$ cat config.mk
export PLATFORM = ihp-sg13g2
export DESIGN_NAME = vga_fb_arbiter
export DESIGN_NICKNAME = d
export VERILOG_FILES = /design/src/rtl/vga_fb_pkg.sv /design/src/rtl/vga_fetch_addr_gen.sv /design/src/rtl/vga_fb_arbiter.sv
export SDC_FILE = /design/constraint.sdc
export NUM_CORES = 1
export LEC_CHECK = 0
export ABC_AREA = 1
export BUFFER_PORTS_ARGS = -buffer_cell sg13g2_buf_2
export CORE_MARGIN = 22
export CORE_UTILIZATION = 50
export CTS_CLUSTER_DIAMETER = 30
export CTS_CLUSTER_SIZE = 7
export DETAILED_ROUTE_END_ITERATION = 12
export PLACE_DENSITY_LB_ADDON = 0.12
export SYNTH_ARGS = -nofsm -noshare
export SYNTH_HDL_FRONTEND = slang
export SYNTH_SLANG_ARGS = --single-unit
$ cat constraint.sdc
create_clock -name clk -period 2.7 [get_ports clk]
set_clock_uncertainty 0.05 [all_clocks]
set_input_delay 0.405 -clock clk [delete_from_list [all_inputs] [get_ports clk]]
set_output_delay 0.405 -clock clk [all_outputs]
set_load 0.005 [all_outputs]
$ cat src/rtl/vga_fb_pkg.sv
`default_nettype none
// ============================================================================
// Module  : vga_fb_pkg
// Brief   : Default geometry and arbiter state encoding for vga_fb_arbiter.
// Revision: 1.0
// ============================================================================
package vga_fb_pkg;

    localparam int c_ADDR_W         = 16;
    localparam int c_DATA_W         = 16;
    localparam int c_WORDS_PER_LINE = 40;
    localparam int c_LINES          = 600;

    typedef enum logic [0:0] {
        ARB_IDLE  = 1'b0,
        ARB_FETCH = 1'b1
    } arb_state_t;

endpackage
`default_nettype wire

$ cat src/rtl/vga_fetch_addr_gen.sv
`default_nettype none
// ============================================================================
// Module  : vga_fetch_addr_gen
// Brief   : Line index / word counter for display prefetch and frame/line strobes.
// Revision: 1.0
// ============================================================================
module vga_fetch_addr_gen
    import vga_fb_pkg::*;
#(
    parameter int ADDR_W         = c_ADDR_W,
    parameter int WORDS_PER_LINE = c_WORDS_PER_LINE,
    parameter int LINES          = c_LINES
) (
    input  logic                                clk,
    input  logic                                reset,
    input  logic                                frame_start,
    input  logic                                line_start,
    input  logic                                in_fetch,
    input  logic                                issue,
    output logic                                start_ok,
    output logic                                last_word,
    output logic [$clog2(WORDS_PER_LINE)-1:0]   word,
    output logic [ADDR_W-1:0]                   addr
);

    localparam int c_IDX_W  = $clog2(WORDS_PER_LINE);
    localparam int c_LINE_W = $clog2(LINES + 1);

    logic [c_LINE_W-1:0] r_line;
    logic [c_IDX_W-1:0]  r_word;
    logic [c_LINE_W-1:0] w_line_inc;
    logic [c_LINE_W-1:0] w_target;

    assign w_line_inc = (r_line == c_LINE_W'(LINES)) ? r_line : r_line + 1'b1;

    // A line_start during a fetch abandons the current line and targets the next one.
    assign w_target  = frame_start ? '0 : (in_fetch ? w_line_inc : r_line);
    assign start_ok  = line_start && (w_target < c_LINE_W'(LINES));
    assign last_word = (r_word == c_IDX_W'(WORDS_PER_LINE - 1));
    assign word      = r_word;
    assign addr      = ADDR_W'(r_line) * ADDR_W'(WORDS_PER_LINE) + ADDR_W'(r_word);

    always_ff @(posedge clk) begin
        if (reset) begin
            r_line <= '0;
            r_word <= '0;
        end else if (frame_start) begin
            r_line <= '0;
            r_word <= '0;
        end else if (line_start) begin
            if (in_fetch) begin
                r_line <= w_line_inc;
            end
            r_word <= '0;
        end else if (issue) begin
            if (last_word) begin
                r_line <= w_line_inc;
                r_word <= '0;
            end else begin
                r_word <= r_word + 1'b1;
            end
        end
    end

endmodule
`default_nettype wire

$ cat src/rtl/vga_fb_arbiter.sv
`default_nettype none
// ============================================================================
// Module  : vga_fb_arbiter
// Brief   : Framebuffer RAM arbiter, display prefetch over host; optional
//           forced host slot via VGA_FB_HOST_SLOT_EN.
// Revision: 1.0
// ============================================================================
module vga_fb_arbiter
    import vga_fb_pkg::*;
#(
    parameter int ADDR_W         = c_ADDR_W,
    parameter int DATA_W         = c_DATA_W,
    parameter int WORDS_PER_LINE = c_WORDS_PER_LINE,
    parameter int LINES          = c_LINES
`ifdef VGA_FB_HOST_SLOT_EN
    ,
    parameter int MAX_FETCH_RUN  = 8
`endif
) (
    input  logic                                clk,
    input  logic                                reset,
    input  logic                                frame_start,
    input  logic                                line_start,
    input  logic                                host_req,
    input  logic                                host_we,
    input  logic [ADDR_W-1:0]                   host_addr,
    input  logic [DATA_W-1:0]                   host_wdata,
    output logic                                host_gnt,
    output logic [DATA_W-1:0]                   host_rdata,
    output logic                                host_rvalid,
    output logic                                mem_en,
    output logic                                mem_we,
    output logic [ADDR_W-1:0]                   mem_addr,
    output logic [DATA_W-1:0]                   mem_wdata,
    input  logic [DATA_W-1:0]                   mem_rdata,
    output logic                                lb_wvalid,
    output logic [$clog2(WORDS_PER_LINE)-1:0]   lb_widx,
    output logic [DATA_W-1:0]                   lb_wdata,
    output logic                                fetch_busy,
    output logic                                fetch_overrun
);

    arb_state_t                          r_state;
    logic                                w_in_fetch;
    logic                                w_slot;
    logic                                w_issue;
    logic                                w_start_ok;
    logic                                w_last_word;
    logic [$clog2(WORDS_PER_LINE)-1:0]   w_word;
    logic [ADDR_W-1:0]                   w_fetch_addr;

    assign w_in_fetch = (r_state == ARB_FETCH);

`ifdef VGA_FB_HOST_SLOT_EN
    localparam int c_RUN_W = $clog2(MAX_FETCH_RUN + 1);
    logic [c_RUN_W-1:0] r_run;

    // After MAX_FETCH_RUN back-to-back fetch cycles with the host waiting, steal one cycle.
    assign w_slot = w_in_fetch && host_req && (r_run == c_RUN_W'(MAX_FETCH_RUN));

    always_ff @(posedge clk) begin
        if (reset || !w_in_fetch || !host_req || w_slot) begin
            r_run <= '0;
        end else begin
            r_run <= r_run + 1'b1;
        end
    end
`else
    assign w_slot = 1'b0;
`endif

    assign w_issue   = !reset && w_in_fetch && !w_slot;
    assign host_gnt  = !reset && host_req && (!w_in_fetch || w_slot);
    assign mem_en    = w_issue || host_gnt;
    assign mem_we    = host_gnt && host_we;
    assign mem_addr  = w_issue ? w_fetch_addr : (host_gnt ? host_addr : '0);
    assign mem_wdata = host_gnt ? host_wdata : '0;

    assign lb_wdata   = lb_wvalid ? mem_rdata : '0;
    assign host_rdata = host_rvalid ? mem_rdata : '0;

    vga_fetch_addr_gen #(
        .ADDR_W         (ADDR_W),
        .WORDS_PER_LINE (WORDS_PER_LINE),
        .LINES          (LINES)
    ) u_addr_gen (
        .clk         (clk),
        .reset       (reset),
        .frame_start (frame_start),
        .line_start  (line_start),
        .in_fetch    (w_in_fetch),
        .issue       (w_issue),
        .start_ok    (w_start_ok),
        .last_word   (w_last_word),
        .word        (w_word),
        .addr        (w_fetch_addr)
    );

    always_ff @(posedge clk) begin
        if (reset) begin
            r_state       <= ARB_IDLE;
            fetch_busy    <= 1'b0;
            fetch_overrun <= 1'b0;
            lb_wvalid     <= 1'b0;
            lb_widx       <= '0;
            host_rvalid   <= 1'b0;
        end else begin
            if (frame_start || line_start) begin
                r_state    <= w_start_ok ? ARB_FETCH : ARB_IDLE;
                fetch_busy <= w_start_ok;
            end else if (w_issue && w_last_word) begin
                r_state    <= ARB_IDLE;
                fetch_busy <= 1'b0;
            end
            if (line_start && w_in_fetch && !frame_start) begin
                fetch_overrun <= 1'b1;
            end
            // Tag the read issued this cycle so its data lands next cycle.
            lb_wvalid   <= w_issue;
            lb_widx     <= w_word;
            host_rvalid <= host_gnt && !host_we;
        end
    end

endmodule
`default_nettype wire
== Word-level counts from Yosys, hierarchy flattened ==
Cells that the tools add are included.
Storage, ports and cells
  flip-flop bits (word level): 27
  output and inout bits: 77
  word-level logic and storage cells: 52
Cells by class
  add/subtract/negate cells: 3
  multipliers: 1
  order comparisons: 1
  equal/unequal tests: 2
  mux-type cells: 16
  reduce and logical (&&, ||, !) cells: 21
Operators by type and width (number)
  $mux W16: 5
  $mux W10: 6
  $add A16 B6 Y16: 1
  $mul A10 B3 Y13 const B: 1
  $add A10 B1 Y10 const B: 1
  $eq A10 B10 Y1 const B: 1
  $lt A10 B10 Y1 const B: 1
  $logic_and A1 B1 Y1: 9
  $add A6 B1 Y6 const B: 1
  $eq A6 B6 Y1 const B: 1
  $mux W6: 1
  $reduce_bool A2 Y1: 3
  $logic_not A1 Y1: 4
  $mux W1: 4
  $reduce_or A3 Y1: 1
  $logic_or A1 B1 Y1: 2
  $reduce_and A2 Y1: 1
  $reduce_or A2 Y1: 1

== Longest topological paths before layout ==
Gate-level depths: netlist of run 1.
  depth in word-level cells: 8
  mapped depth: 16
  gate-level depth less buffers: 16

== Cells and area by module ==
From an unflattened synthesis of run 1, not the netlist that was laid out.
Second synthesis, totals
  cell total of the unflattened synthesis: 419
  area total of the unflattened synthesis: 4585.0 um^2
Modules (own cells, without submodules)
  vga_fetch_addr_gen: instances 1, cells each 249, area an instance 2892.1 um^2
  vga_fb_arbiter: instances 1, cells each 170, area an instance 1692.8 um^2

== Worst setup path before layout of run 1 ==
No wires, ideal clock.
  kind: input to output
  start point: input reset
  end point: output mem_addr[12]
  data arrival time: 1.285 ns
  data required time: 2.245 ns
  slack: 0.960 ns
  stages on the path: 6
  path through: buf_2 > nand2b_1 > nor2_1 > inv_1 > buf_1 > o21ai_1
Between the ends
  longest elaborated chain between the ends: 5
  elaborated cells between the ends (all ways): 6
  those cells by class: 2 x mux; 4 x reduce/logical
RTL lines
  from (decl): line vga_fb_arbiter.sv:21  | input logic reset,
  $logic_not A1 Y1: line vga_fb_arbiter.sv:73  | assign host_gnt = !reset && host_req && (!w_in_fetch || w_slot);
  $logic_and A1 B1 Y1 (2 in series): line vga_fb_arbiter.sv:73
  via host_gnt: line vga_fb_arbiter.sv:28  | output logic host_gnt,
  $mux W16 (2 in series): line vga_fb_arbiter.sv:76  | assign mem_addr = w_issue ? w_fetch_addr : (host_gnt ? host_addr : '0);
  to (decl): line vga_fb_arbiter.sv:33  | output logic [ADDR_W-1:0] mem_addr,
The timed path passes the listed nets, and every way through them passes these cells.

== Worst setup path in the final report of run 1 ==
  start point: register u_addr_gen.r_line[1]
  end point: output mem_addr[13]
Between the ends
  longest elaborated chain between the ends: 3
RTL lines
  from (decl): line vga_fetch_addr_gen.sv:29  | logic [c_LINE_W-1:0] r_line;
  from (signal assigned): line vga_fetch_addr_gen.sv:52  | r_line <= w_line_inc;
  from (signal assigned): line vga_fetch_addr_gen.sv:57  | r_line <= w_line_inc;
  $mul A10 B3 Y13: line vga_fetch_addr_gen.sv:41  | assign addr = ADDR_W'(r_line) * ADDR_W'(WORDS_PER_LINE) + ADDR_W'(r_word);
  $add A16 B6 Y16: line vga_fetch_addr_gen.sv:41
  $mux W16: line vga_fb_arbiter.sv:76
Every way passes these cells.

==> results.txt, run 1 <==
----------------------------------------------------
[Outcome]
  Run status ... completed

[Drt]
  Metal3 wire len ... 5.52 mm
  Metal4 WL post-DR ... about 130 microns
  DR DRC count ... 0
  Drt total wl ... about 12 mm
  Routed Metal2 length ... between 6 and 7 mm
  Wire per inst ... around 20 microns
  Iteration-0 DRC count of the detailed router ... roughly 100
  Uppermost signal routing layer after detailed routing ... Metal4
  Via count ... approximately 2800
  Number of vias per cell after detailed routing ... roughly 4.9
  DR pass1 iterations ... 4
  Antenna Nets Post-Route ... 0

[Final layout]
  Final Net Count ... between 600 and 700
  Non-Filler Instances ... 576
  Layout overhead on the synthesized area ... 32.1%
  Ratio of cells with drive above 1 in the final layout ... 29.7%
  Number of antenna cells inserted ... 0
  Final core utilization ... about 69%
  Filler cell count ... approximately 500

[Clock tree]
  Post-cts gate resize count ... 0
  Hold-fix buffers at CTS ... 0
  Buffers from clock root to sink, at most ... 2
  Clock tree sinks ... 26
  Clock transition time at the flip-flop clock pins of the worst setup and hold paths ... roughly 0.040 ns
  CTS root buffer ... sg13g2_buf_4
  CTS Buf Count ... 5
  Post-CTS Setup Repair Bufs ... 0
  Number of levels in the clock H-tree ... 2
  Later-pin clock latency in the skew report ... approximately 0.20 ns
  Clock tree from TritonCTS ... built

[Place]
  Cell total after placement ... 569
  Routability congestion estimate from global placement ... between 0.6 and 0.7
  Count of port buffers added during placement ... 130
  Half-perimeter wire length after detailed placement ... slightly above 10 mm

[Job]
  # Max-Cap Violations ... 0

[Synth]
  Top cells by area in the synthesized netlist ... sg13g2_dfrbpq_1 (29%), sg13g2_nand2_1 (14%), sg13g2_inv_1 (10%), sg13g2_nor2_1 (6.5%), sg13g2_nand2_2 (4.9%)
  Post-synthesis cell type count ... 30
  Fraction of the mapped netlist area in compound gates ... 9.04%
  Synthesized instance count ... between 400 and 500
  Sequential cell area fraction in the yosys report ... between 20% and 30%
  Synth Flop Type ... sg13g2_dfrbpq_1
  Post-synthesis mux area share ... 0%
  Post-synthesis register bit count ... 26
  Share of the synthesized area in the top cell type ... ~29%
  Cell type contributing the most total cell area after synthesis ... sg13g2_dfrbpq_1
  Cell Area, Synth ... between 4000 and 5000 sq um
  Number of synthesis warnings ... 1
  Simple-Gate Fraction of Synth Area ... a little over two fifths
  Average size of a mapped cell ... 10.8 sq um
  Most frequent cells after synthesis ... sg13g2_inv_1 (83), sg13g2_nand2_1 (83), sg13g2_nor2_1 (40)
  Combinational family with the most area after synthesis ... simple AND/OR/NAND/NOR gates
  Synthesized-area fraction occupied by xor and xnor cells ... roughly 5.2%

[Floorplan]
  Die Ht ... approximately 140 microns
  Area of the die ... ~19000 sq um
  Die W ... ~140 microns
  Number of standard-cell rows in the floorplan ... 24
  Top-level port count ... 131
  Well tap count ... 0
  Area inside the core boundary ... approximately 8500 sq um
  Starting density of the core ... between 50% and 60%

[STA]
  Highest attainable clock frequency ... between 400 and 500 MHz
  Total count of max-transition violations in the final report ... 0
  Transition time at the pin with the least slew margin ... 0.205 ns
  Setup repair after global routing missed its margin ... false
  Total Neg Setup Slack ... 0 ns
  Final worst path period share ... between 80% and 90%
  Final-report setup violation count ... 0
  Number of max-fanout violations in the final report ... 0
  Min Clock Period, post-route ... roughly 2.2 ns
  Final hold vios ... 0
  Worst slew margin ... about nine tenths

[Global routing]
  Aggregate global routing overflow ... 0
  Vias in the first global route ... 2760
  Antenna violations before repair ... 0
  GRT Resource Usage Total ... under 10%
  Maximum number of pins on one net before global-route repair ... 9
  Global-route wire length before repair ... roughly 18 mm

[Worst setup path]
  Path type of the worst setup path ... reg -> out
  Crit path arrival time ... ~1.7 ns
  CP Max Fanout ... 6
  Worst EP required ... around 2.3 ns
  Kind of start point of the critical path ... register
  Worst setup EP type ... output port

[Worst hold path]
  Type of the most critical hold path ... reg -> reg

[Power and ir drop]
  Static leakage ... 187 nW
  P per Cell Area ... 134 nW/um^2
  Overall power of the completed layout ... ~0.79 mW
  Maximum ir drop on the vdd rail ... 0.00239 V

----------------------------------------------------
worst paths after layout:
path / slack (ns) / cells after the start / end / startpoint
worst max register to register: 1.16 / 15 / u_addr_gen.r_line[7] / u_addr_gen.word[1]
worst min register to register: 0.25 / 2 / fetch_overrun / fetch_overrun
worst min-delay path: 0.25 / 2 / fetch_overrun / fetch_overrun
worst max-delay path: 0.52 / 14 / mem_addr[13] / u_addr_gen.r_line[1]
kinds of logic after synthesis:
logic type,count (synthesis)
XOR/XNOR,16
other,1
buffers and inverters,99
flip-flops,26
AO/OA/AOI/OAI,41
AND/OR/NAND/NOR,228
cell type report:
type                    instances  area [sq um]  area share (%)
multi-input cells             285          2560            43.6
flip-flops and latches         26          1270            21.7
inverters                      88           492            8.36
tie cells                      26           189            3.21
clock inverters                 2          10.9           0.185
repair buffers                144          1280            21.8
clock buffers                   5          72.6            1.23
critical path, cell delays in order, from the launching register on:
cell	delay, ns
sg13g2_dfrbpq_1	0.28
sg13g2_xor2_1	0.16
sg13g2_nand2_1	0.09
sg13g2_o21ai_1	0.08
sg13g2_a21oi_1	0.15
sg13g2_nor2b_2	0.11
sg13g2_nand2_1	0.11
sg13g2_inv_1	0.07
sg13g2_nand2_2	0.07
sg13g2_inv_2	0.05
sg13g2_nand2_2	0.06
sg13g2_nand2_1	0.04
sg13g2_nand3_1	0.08
sg13g2_o21ai_1	0.05
sg13g2_buf_2	0.11
metal layers:
metal	global-route usage, %	up-vias
Metal3	13.6	27
Metal1	-	1562
Metal5	0	-
Metal4	0	0
Metal2	19.2	1218
per-stage QoR:
| step | hold WS (ns) | setup slack [ns] | cell area, sq um |
|---|---|---|---|
| 6_report | 0.249 | 0.516 | 5880 |
| 5_1_grt | 0.260 | 0.340 | 5880 |
| 4_1_cts | 0.254 | 0.509 | 5880 |
| 3_5_place_dp | 0.241 | 0.670 | 5800 |
| 3_3_place_gp | 0.237 | 0.742 | 5800 |
| 2_1_floorplan | 0.224 | 0.960 | 4630 |
sequential cells by signal, indices dropped and copies added (netlist names):
signal / flops
fetch_overrun: 1
lb_widx: 6
u_addr_gen.word: 6
fetch_busy: 1
host_rvalid: 1
u_addr_gen.r_line: 10
lb_wvalid: 1
cells in the final DEF, fill, tap and decap left out, types with 4 or more instances in the layout:
master             n
sg13g2_buf_1      14
sg13g2_inv_1      85
sg13g2_buf_4       5
sg13g2_a21oi_1    13
sg13g2_nand3_1    24
sg13g2_nor2_2      6
sg13g2_xnor2_1    11
sg13g2_a21o_1      4
sg13g2_nor2b_1    17
sg13g2_nor2_1     40
sg13g2_tiehi      26
sg13g2_nand2_1    83
sg13g2_buf_2     130
sg13g2_inv_2       4
sg13g2_nand2b_1   11
sg13g2_nand2_2    20
sg13g2_o21ai_1    19
sg13g2_nor3_1     15
sg13g2_xor2_1      5
sg13g2_dfrbpq_1   26
where the power goes:
group | internal [mW] | switching, mW
logic | 0.0533 | 0.0524
registers | 0.523 | 0.00289
clock network | 0.0707 | 0.0828
total | 0.647 | 0.138
(Power assumes the default switching activity.)
==> run 2: changes to the inputs <==
--- a/config.mk
+++ b/config.mk
@@ -8,7 +8,7 @@
 export ABC_AREA = 1
 export BUFFER_PORTS_ARGS = -buffer_cell sg13g2_buf_2
 export CORE_MARGIN = 22
-export CORE_UTILIZATION = 50
+export CORE_UTILIZATION = 45
 export CTS_CLUSTER_DIAMETER = 30
 export CTS_CLUSTER_SIZE = 7
 export DETAILED_ROUTE_END_ITERATION = 12
==> constraint.sdc (replaced) <==
create_clock -name clk -period 1.94 [get_ports clk]
set_clock_uncertainty 0.05 [all_clocks]
set_input_delay 0.291 -clock clk [delete_from_list [all_inputs] [get_ports clk]]
set_output_delay 0.291 -clock clk [all_outputs]
set_load 0.005 [all_outputs]
==> run 2 against run 1 <==
Clock power increased by 40%. The flow now finishes with violations (negative setup slack). Worst hold slack got worse by 0.086 ns. Routed wire length increased by 3.9%. Utilization decreased by 5.9 points. Critical endpoint unchanged.
==> results.txt, run 2 (synthesis results as in run 1) <==
----------------------------------------------------
[Drt]
  Antenna Nets Post-Route ... 0
  Wire per inst ... between 20 and 25 microns
  Drt total wl ... ~12 mm
  Iteration-0 DRC count of the detailed router ... roughly 150
  Via count ... between 2000 and 3000
  Number of vias per cell after detailed routing ... between 4 and 5
  DR pass1 iterations ... 4
  DR DRC count ... 0

[Clock tree]
  CTS root buffer ... sg13g2_buf_4
  Clock transition time at the flip-flop clock pins of the worst setup and hold paths ... roughly 0.05 ns
  Number of levels in the clock H-tree ... 2
  CTS Buf Count ... 5
  Clock tree sinks ... 26
  Later-pin clock latency in the skew report ... around 0.19 ns
  Buffers from clock root to sink, at most ... 2
  Clock tree from TritonCTS ... built

[Floorplan]
  Area inside the core boundary ... a little under 10000 sq um
  Number of standard-cell rows in the floorplan ... 26
  Starting density of the core ... a little under half
  Well tap count ... 0
  Die Ht ... about 140 microns
  Top-level port count ... roughly 130
  Area of the die ... just over 20000 sq um
  Die W ... 143 microns

[Global routing]
  GRT Resource Usage Total ... between 7 and 8%
  Vias in the first global route ... around 2800
  Antenna violations before repair ... 0
  Global-route wire length before repair ... between 15 and 20 mm
  Aggregate global routing overflow ... 0
  Maximum number of pins on one net before global-route repair ... 9

[Worst setup path]
  Worst EP required ... approximately 1.6 ns
  Path type of the worst setup path ... reg -> out
  Worst setup EP type ... output port
  Crit path arrival time ... 1.61 ns
  CP Max Fanout ... 7
  Kind of start point of the critical path ... register

[Final layout]
  Commonest cells after routing, fill and taps aside ... sg13g2_buf_2 (134), sg13g2_inv_1 (83), sg13g2_nand2_1 (76)
  Most frequent standard cell in the layout excluding fill and tap cells ... sg13g2_buf_2
  Layout overhead on the synthesized area ... 38.1%
  Final core utilization ... 63.0%
  Area of the multi-input gates ... ~2600 sq um
  Register with the highest flop count ... u_addr_gen.r_line
  Area of all sequential standard cells ... roughly 1300 sq um
  Flip-flop count of the largest register, all copies and words added ... 10
  Ratio of cells with drive above 1 in the final layout ... between 30% and 40%
  Post-route cell area ... between 6000 and 7000 sq um
  Number of antenna cells inserted ... 0
  Filler cell count ... 586
  Final Net Count ... 656

[Power and ir drop]
  Clock network fraction of design power ... 19.6%
  Switching share of total power ... between 15 and 20%
  P per Cell Area ... roughly 180 nW/um^2
  Static leakage ... around 250 nW
  Maximum ir drop on the vdd rail ... ~0.0030 V
  Gate power share ... a little over an eighth
  Total net switching power ... roughly 0.19 mW
  Internal ... 0.903 mW
  Sequential share of power ... about two thirds

[STA]
  Final worst path period share ... 101%
  Least setup slack across all paths after layout ... -0.0112 ns
  Min Clock Period, post-route ... about 2.0 ns
  Highest attainable clock frequency ... between 500 and 600 MHz
  Final hold vios ... 0
  Worst slew margin ... between 90% and 100%
  Final-report setup violation count ... 1
  Transition time at the pin with the least slew margin ... approximately 0.19 ns
  Setup repair after global routing missed its margin ... true
  Number of max-fanout violations in the final report ... 0
  Total count of max-transition violations in the final report ... 0

[Place]
  Pre-CTS setup slack ... 0.0967 ns
  Count of port buffers added during placement ... 130
  Routability congestion estimate from global placement ... around 0.55
  Post-detailed-placement cell area ... ~5800 sq um
  Half-perimeter wire length after detailed placement ... just over 10 mm

[Job]
  # Max-Cap Violations ... 0

[Outcome]
  Run status ... finished with violations
  Violations in the final reports ... negative setup slack

[Worst hold path]
  Type of the most critical hold path ... in -> reg

----------------------------------------------------
run 2: changes by cell type in the layout (fill, tap and decap cells not counted), sizes merged:
cell  change
buf      +26
run 2: cell type report:
type,instances,area share (%)
tie cells,26,3.07
clock inverters,2,0.177
inverters,88,8.12
flip-flops and latches,26,21.0
repair buffers,170,24.0
multi-input cells,285,42.4
clock buffers,5,1.18
run 2: worst max-delay path, stage by stage, from the launching register on:
cell             delay [ns]
sg13g2_dfrbpq_2        0.26
sg13g2_nand2_2         0.09
sg13g2_nand3_1         0.09
sg13g2_nand2_2         0.08
sg13g2_nor2_2          0.10
sg13g2_buf_1           0.08
sg13g2_buf_1           0.06
sg13g2_and2_1          0.09
sg13g2_nand2_2         0.07
sg13g2_inv_2           0.05
sg13g2_nand2_2         0.06
sg13g2_inv_2           0.05
sg13g2_nand2_2         0.06
sg13g2_nand2_1         0.04
sg13g2_nand3_1         0.08
sg13g2_o21ai_1         0.06
sg13g2_buf_2           0.11
run 2: timing repair:
action                     in CTS  in global routing
gates resized for setup        14                 12
pin swaps                       7                 13
setup buffers                  17                  8
setup endpoints to repair       6                  7
hold buffers                    0                  0
run 2: per-layer routing:
metal | wire length, microns | up-vias | global-route usage, %
Metal2 | 6440 | 1277 | 19.2
Metal3 | 5490 | 44 | 11.9
Metal5 | 0 | - | 0
Metal4 | 215 | 0 | 0
Metal1 | - | 1620 | -
run 2: per-stage QoR:
step / hold WS (ns) / TNS [ns] / power, mW / cells
floorplan: 0.224 / 0 / 0.800 / 436
global placement: 0.236 / 0 / 0.887 / 572
detailed placement: 0.239 / 0 / 0.889 / 572
finish: 0.164 / -0.0112 / 1.10 / 602
global route: 0.157 / -0.710 / 1.14 / 602
CTS: 0.160 / 0 / 1.10 / 596
run 2: final timing paths:
check | startpoint | end | slack, ns | cells after the start
max | u_addr_gen.r_line[5] | mem_addr[13] | -0.01 | 16
min | host_we | host_rvalid | 0.16 | 2
max reg2reg | u_addr_gen.word[1] | u_addr_gen.r_line[7] | 0.41 | 15
min reg2reg | fetch_overrun | fetch_overrun | 0.25 | 2
run 2: power groups by stage:
stage / Combinational, mW / Sequential [mW] / Clock (mW)
after floorplan: 0.0581 / 0.742 / 0
after global placement: 0.144 / 0.743 / 0
after detailed placement: 0.146 / 0.743 / 0
after CTS: 0.147 / 0.732 / 0.225
after global routing: 0.162 / 0.732 / 0.241
final: 0.147 / 0.733 / 0.215
==> run 3: changes to the inputs <==
--- a/config.mk
+++ b/config.mk
@@ -8,7 +8,7 @@
 export ABC_AREA = 1
 export BUFFER_PORTS_ARGS = -buffer_cell sg13g2_buf_2
 export CORE_MARGIN = 22
-export CORE_UTILIZATION = 45
+export CORE_UTILIZATION = 50
 export CTS_CLUSTER_DIAMETER = 30
 export CTS_CLUSTER_SIZE = 7
 export DETAILED_ROUTE_END_ITERATION = 12
==> constraint.sdc (replaced) <==
create_clock -name clk -period 2.1 [get_ports clk]
set_clock_uncertainty 0.05 [all_clocks]
set_input_delay 0.315 -clock clk [delete_from_list [all_inputs] [get_ports clk]]
set_output_delay 0.315 -clock clk [all_outputs]
set_load 0.005 [all_outputs]
==> run 3 against run 2 <==
The flow now finishes without violations. Combinational power decreased by 7%. Critical path depth decreased by 1. Utilization increased by 7.7 points. Largest power group unchanged.
==> results.txt, run 3 (synthesis results as in run 1) <==
----------------------------------------------------
[Global routing]
  Aggregate global routing overflow ... 0
  GRT Resource Usage Total ... 8.05%
  Maximum number of pins on one net before global-route repair ... 9
  Global-route wire length before repair ... between 15 and 20 mm
  Antenna violations before repair ... 0
  Vias in the first global route ... roughly 2700

[Worst setup path]
  CP Max Fanout ... 7
  Startpoint of the most critical register-to-register path ... fetch_busy
  Most frequent cell on the critical path ... sg13g2_nand2_1
  Worst EP required ... about 1.7 ns
  CP top delay family ... simple AND/OR/NAND/NOR gates
  Worst reg-to-reg setup slack ... about 0.42 ns
  Crit path arrival time ... between 1.5 and 2 ns
  Worst setup EP type ... output port
  Worst path max stage delay ... ~0.24 ns
  Kind of start point of the critical path ... register
  Endpoint of the worst register-to-register path ... u_addr_gen.r_line[7]
  Cells on worst reg2reg path ... 13
  Total buffers and inverters traversed by the critical path ... 3
  Path type of the worst setup path ... reg -> out
  Cell type of the slowest stage on the worst timing path ... sg13g2_dfrbpq_2
  CP cell instances ... buf_4, xnor2_1, nand2_1, nand2_1, nand2_1, a21oi_2, nand2_2, xor2_1, nand2_2, inv_2, nand2_2, nand2_1, nand3_1, o21ai_1, buf_2

[STA]
  Final-report setup violation count ... 0
  Setup repair after global routing missed its margin ... true
  Number of max-fanout violations in the final report ... 0
  Worst slew margin ... 92.5%
  Highest attainable clock frequency ... 503 MHz
  Total count of max-transition violations in the final report ... 0
  Min Clock Period, post-route ... between 1.5 and 2 ns
  Final worst path period share ... 94.6%
  Least setup slack across all paths after layout ... 0.114 ns
  Transition time at the pin with the least slew margin ... ~0.19 ns
  Final hold vios ... 0

[Power and ir drop]
  P per Cell Area ... ~170 nW/um^2
  Static leakage ... roughly 190 nW
  Maximum ir drop on the vdd rail ... ~0.0017 V
  Overall power of the completed layout ... between 1 and 1.5 mW

[Floorplan]
  Die W ... ~140 microns
  Area of the die ... ~19000 sq um
  Number of standard-cell rows in the floorplan ... 24
  Top-level port count ... 131
  Well tap count ... 0
  Die Ht ... about 140 microns
  Starting density of the core ... 52.2%
  Area inside the core boundary ... between 8000 and 9000 sq um

[Final layout]
  Filler cell count ... about 460
  Number of antenna cells inserted ... 0
  Register with the highest flop count ... u_addr_gen.r_line
  Final Net Count ... between 600 and 700
  Ratio of cells with drive above 1 in the final layout ... a little under a third
  Final core utilization ... 70.7%
  Flip-flop count of the largest register, all copies and words added ... 10
  Layout overhead on the synthesized area ... 35.5%
  Commonest cells after routing, fill and taps aside ... sg13g2_buf_2 (130), sg13g2_inv_1 (85), sg13g2_nand2_1 (79)
  Most frequent standard cell in the layout excluding fill and tap cells ... sg13g2_buf_2

[Place]
  Routability congestion estimate from global placement ... around 0.64
  Count of port buffers added during placement ... between 100 and 150
  Half-perimeter wire length after detailed placement ... roughly 10 mm
  Pre-CTS setup slack ... around 0.25 ns

[Drt]
  Antenna Nets Post-Route ... 0
  Via count ... 2892
  Drt total wl ... roughly 12 mm
  Number of vias per cell after detailed routing ... ~4.9
  Iteration-0 DRC count of the detailed router ... 150
  Wire per inst ... a little over 20 microns
  DR DRC count ... 0
  DR pass1 iterations ... 4

[Clock tree]
  Later-pin clock latency in the skew report ... 0.19 ns
  CTS root buffer ... sg13g2_buf_4
  Clock transition time at the flip-flop clock pins of the worst setup and hold paths ... around 0.05 ns
  Clock tree from TritonCTS ... built
  CTS Buf Count ... 5
  Hold-fix buffers at CTS ... 0
  Buffers from clock root to sink, at most ... 2
  Number of levels in the clock H-tree ... 2
  Clock tree sinks ... 26

[Worst hold path]
  Worst Hold Path EP ... host_rvalid
  Cells on Worst Hold Path ... 2
  Type of the most critical hold path ... in -> reg
  Worst Min Path Start ... host_we

[Outcome]
  Run status ... completed

[Job]
  # Max-Cap Violations ... 0

----------------------------------------------------
run 3: cell types whose count changed in the layout (fill, tap and decap cells not counted), sizes merged:
cell  previous run  this run
buf            175       161
run 3: cell type report:
class | instances | area, sq um | share of cell area [%]
Multi-Input combinational cell | 285 | 2590 | 42.9
Timing Repair Buffer | 156 | 1390 | 23.1
Sequential cell | 26 | 1290 | 21.4
Inverter | 88 | 492 | 8.15
Tie cell | 26 | 189 | 3.13
Clock buffer | 5 | 72.6 | 1.20
Clock inverter | 2 | 10.9 | 0.180
run 3: per-layer routing:
metal | vias up | track usage (%) | wire length (microns)
Metal2 | 1263 | 19.2 | 6130
Metal5 | - | 0 | 0
Metal4 | 0 | 0 | 270
Metal3 | 44 | 13.6 | 5640
Metal1 | 1585 | - | -
run 3: how the worst max path moves through the flow:
| stage | startpoint | end | depth (start not counted) |
|---|---|---|---|
| after floorplan | u_addr_gen.r_line[4] | mem_addr[14] | 15 |
| after global placement | u_addr_gen.r_line[1] | mem_addr[15] | 13 |
| after detailed placement | u_addr_gen.r_line[1] | mem_addr[13] | 14 |
| after CTS | u_addr_gen.r_line[1] | mem_addr[13] | 14 |
| after global routing | u_addr_gen.r_line[5] | mem_addr[13] | 14 |
| final | u_addr_gen.r_line[3] | mem_addr[13] | 15 |
run 3: metrics by stage:
step | area, sq um | hold slack [ns] | TNS (ns) | instances
finish | 6030 | 0.185 | 0 | 588
global route | 6030 | 0.171 | -0.0565 | 588
global placement | 5800 | 0.234 | 0 | 569
floorplan | 4630 | 0.224 | 0 | 436
CTS | 5880 | 0.182 | 0 | 576
detailed placement | 5800 | 0.237 | 0 | 569
run 3: where the power goes:
part / internal, mW / switching (mW)
clock: 0.0911 / 0.110
sequential: 0.673 / 0.00359
combinational: 0.0686 / 0.0673
total: 0.833 / 0.181
run 3: repair_timing:
action	CTS	global route
setup buffers	0	12
endpoints found under the setup margin	0	7
resized for setup	0	16
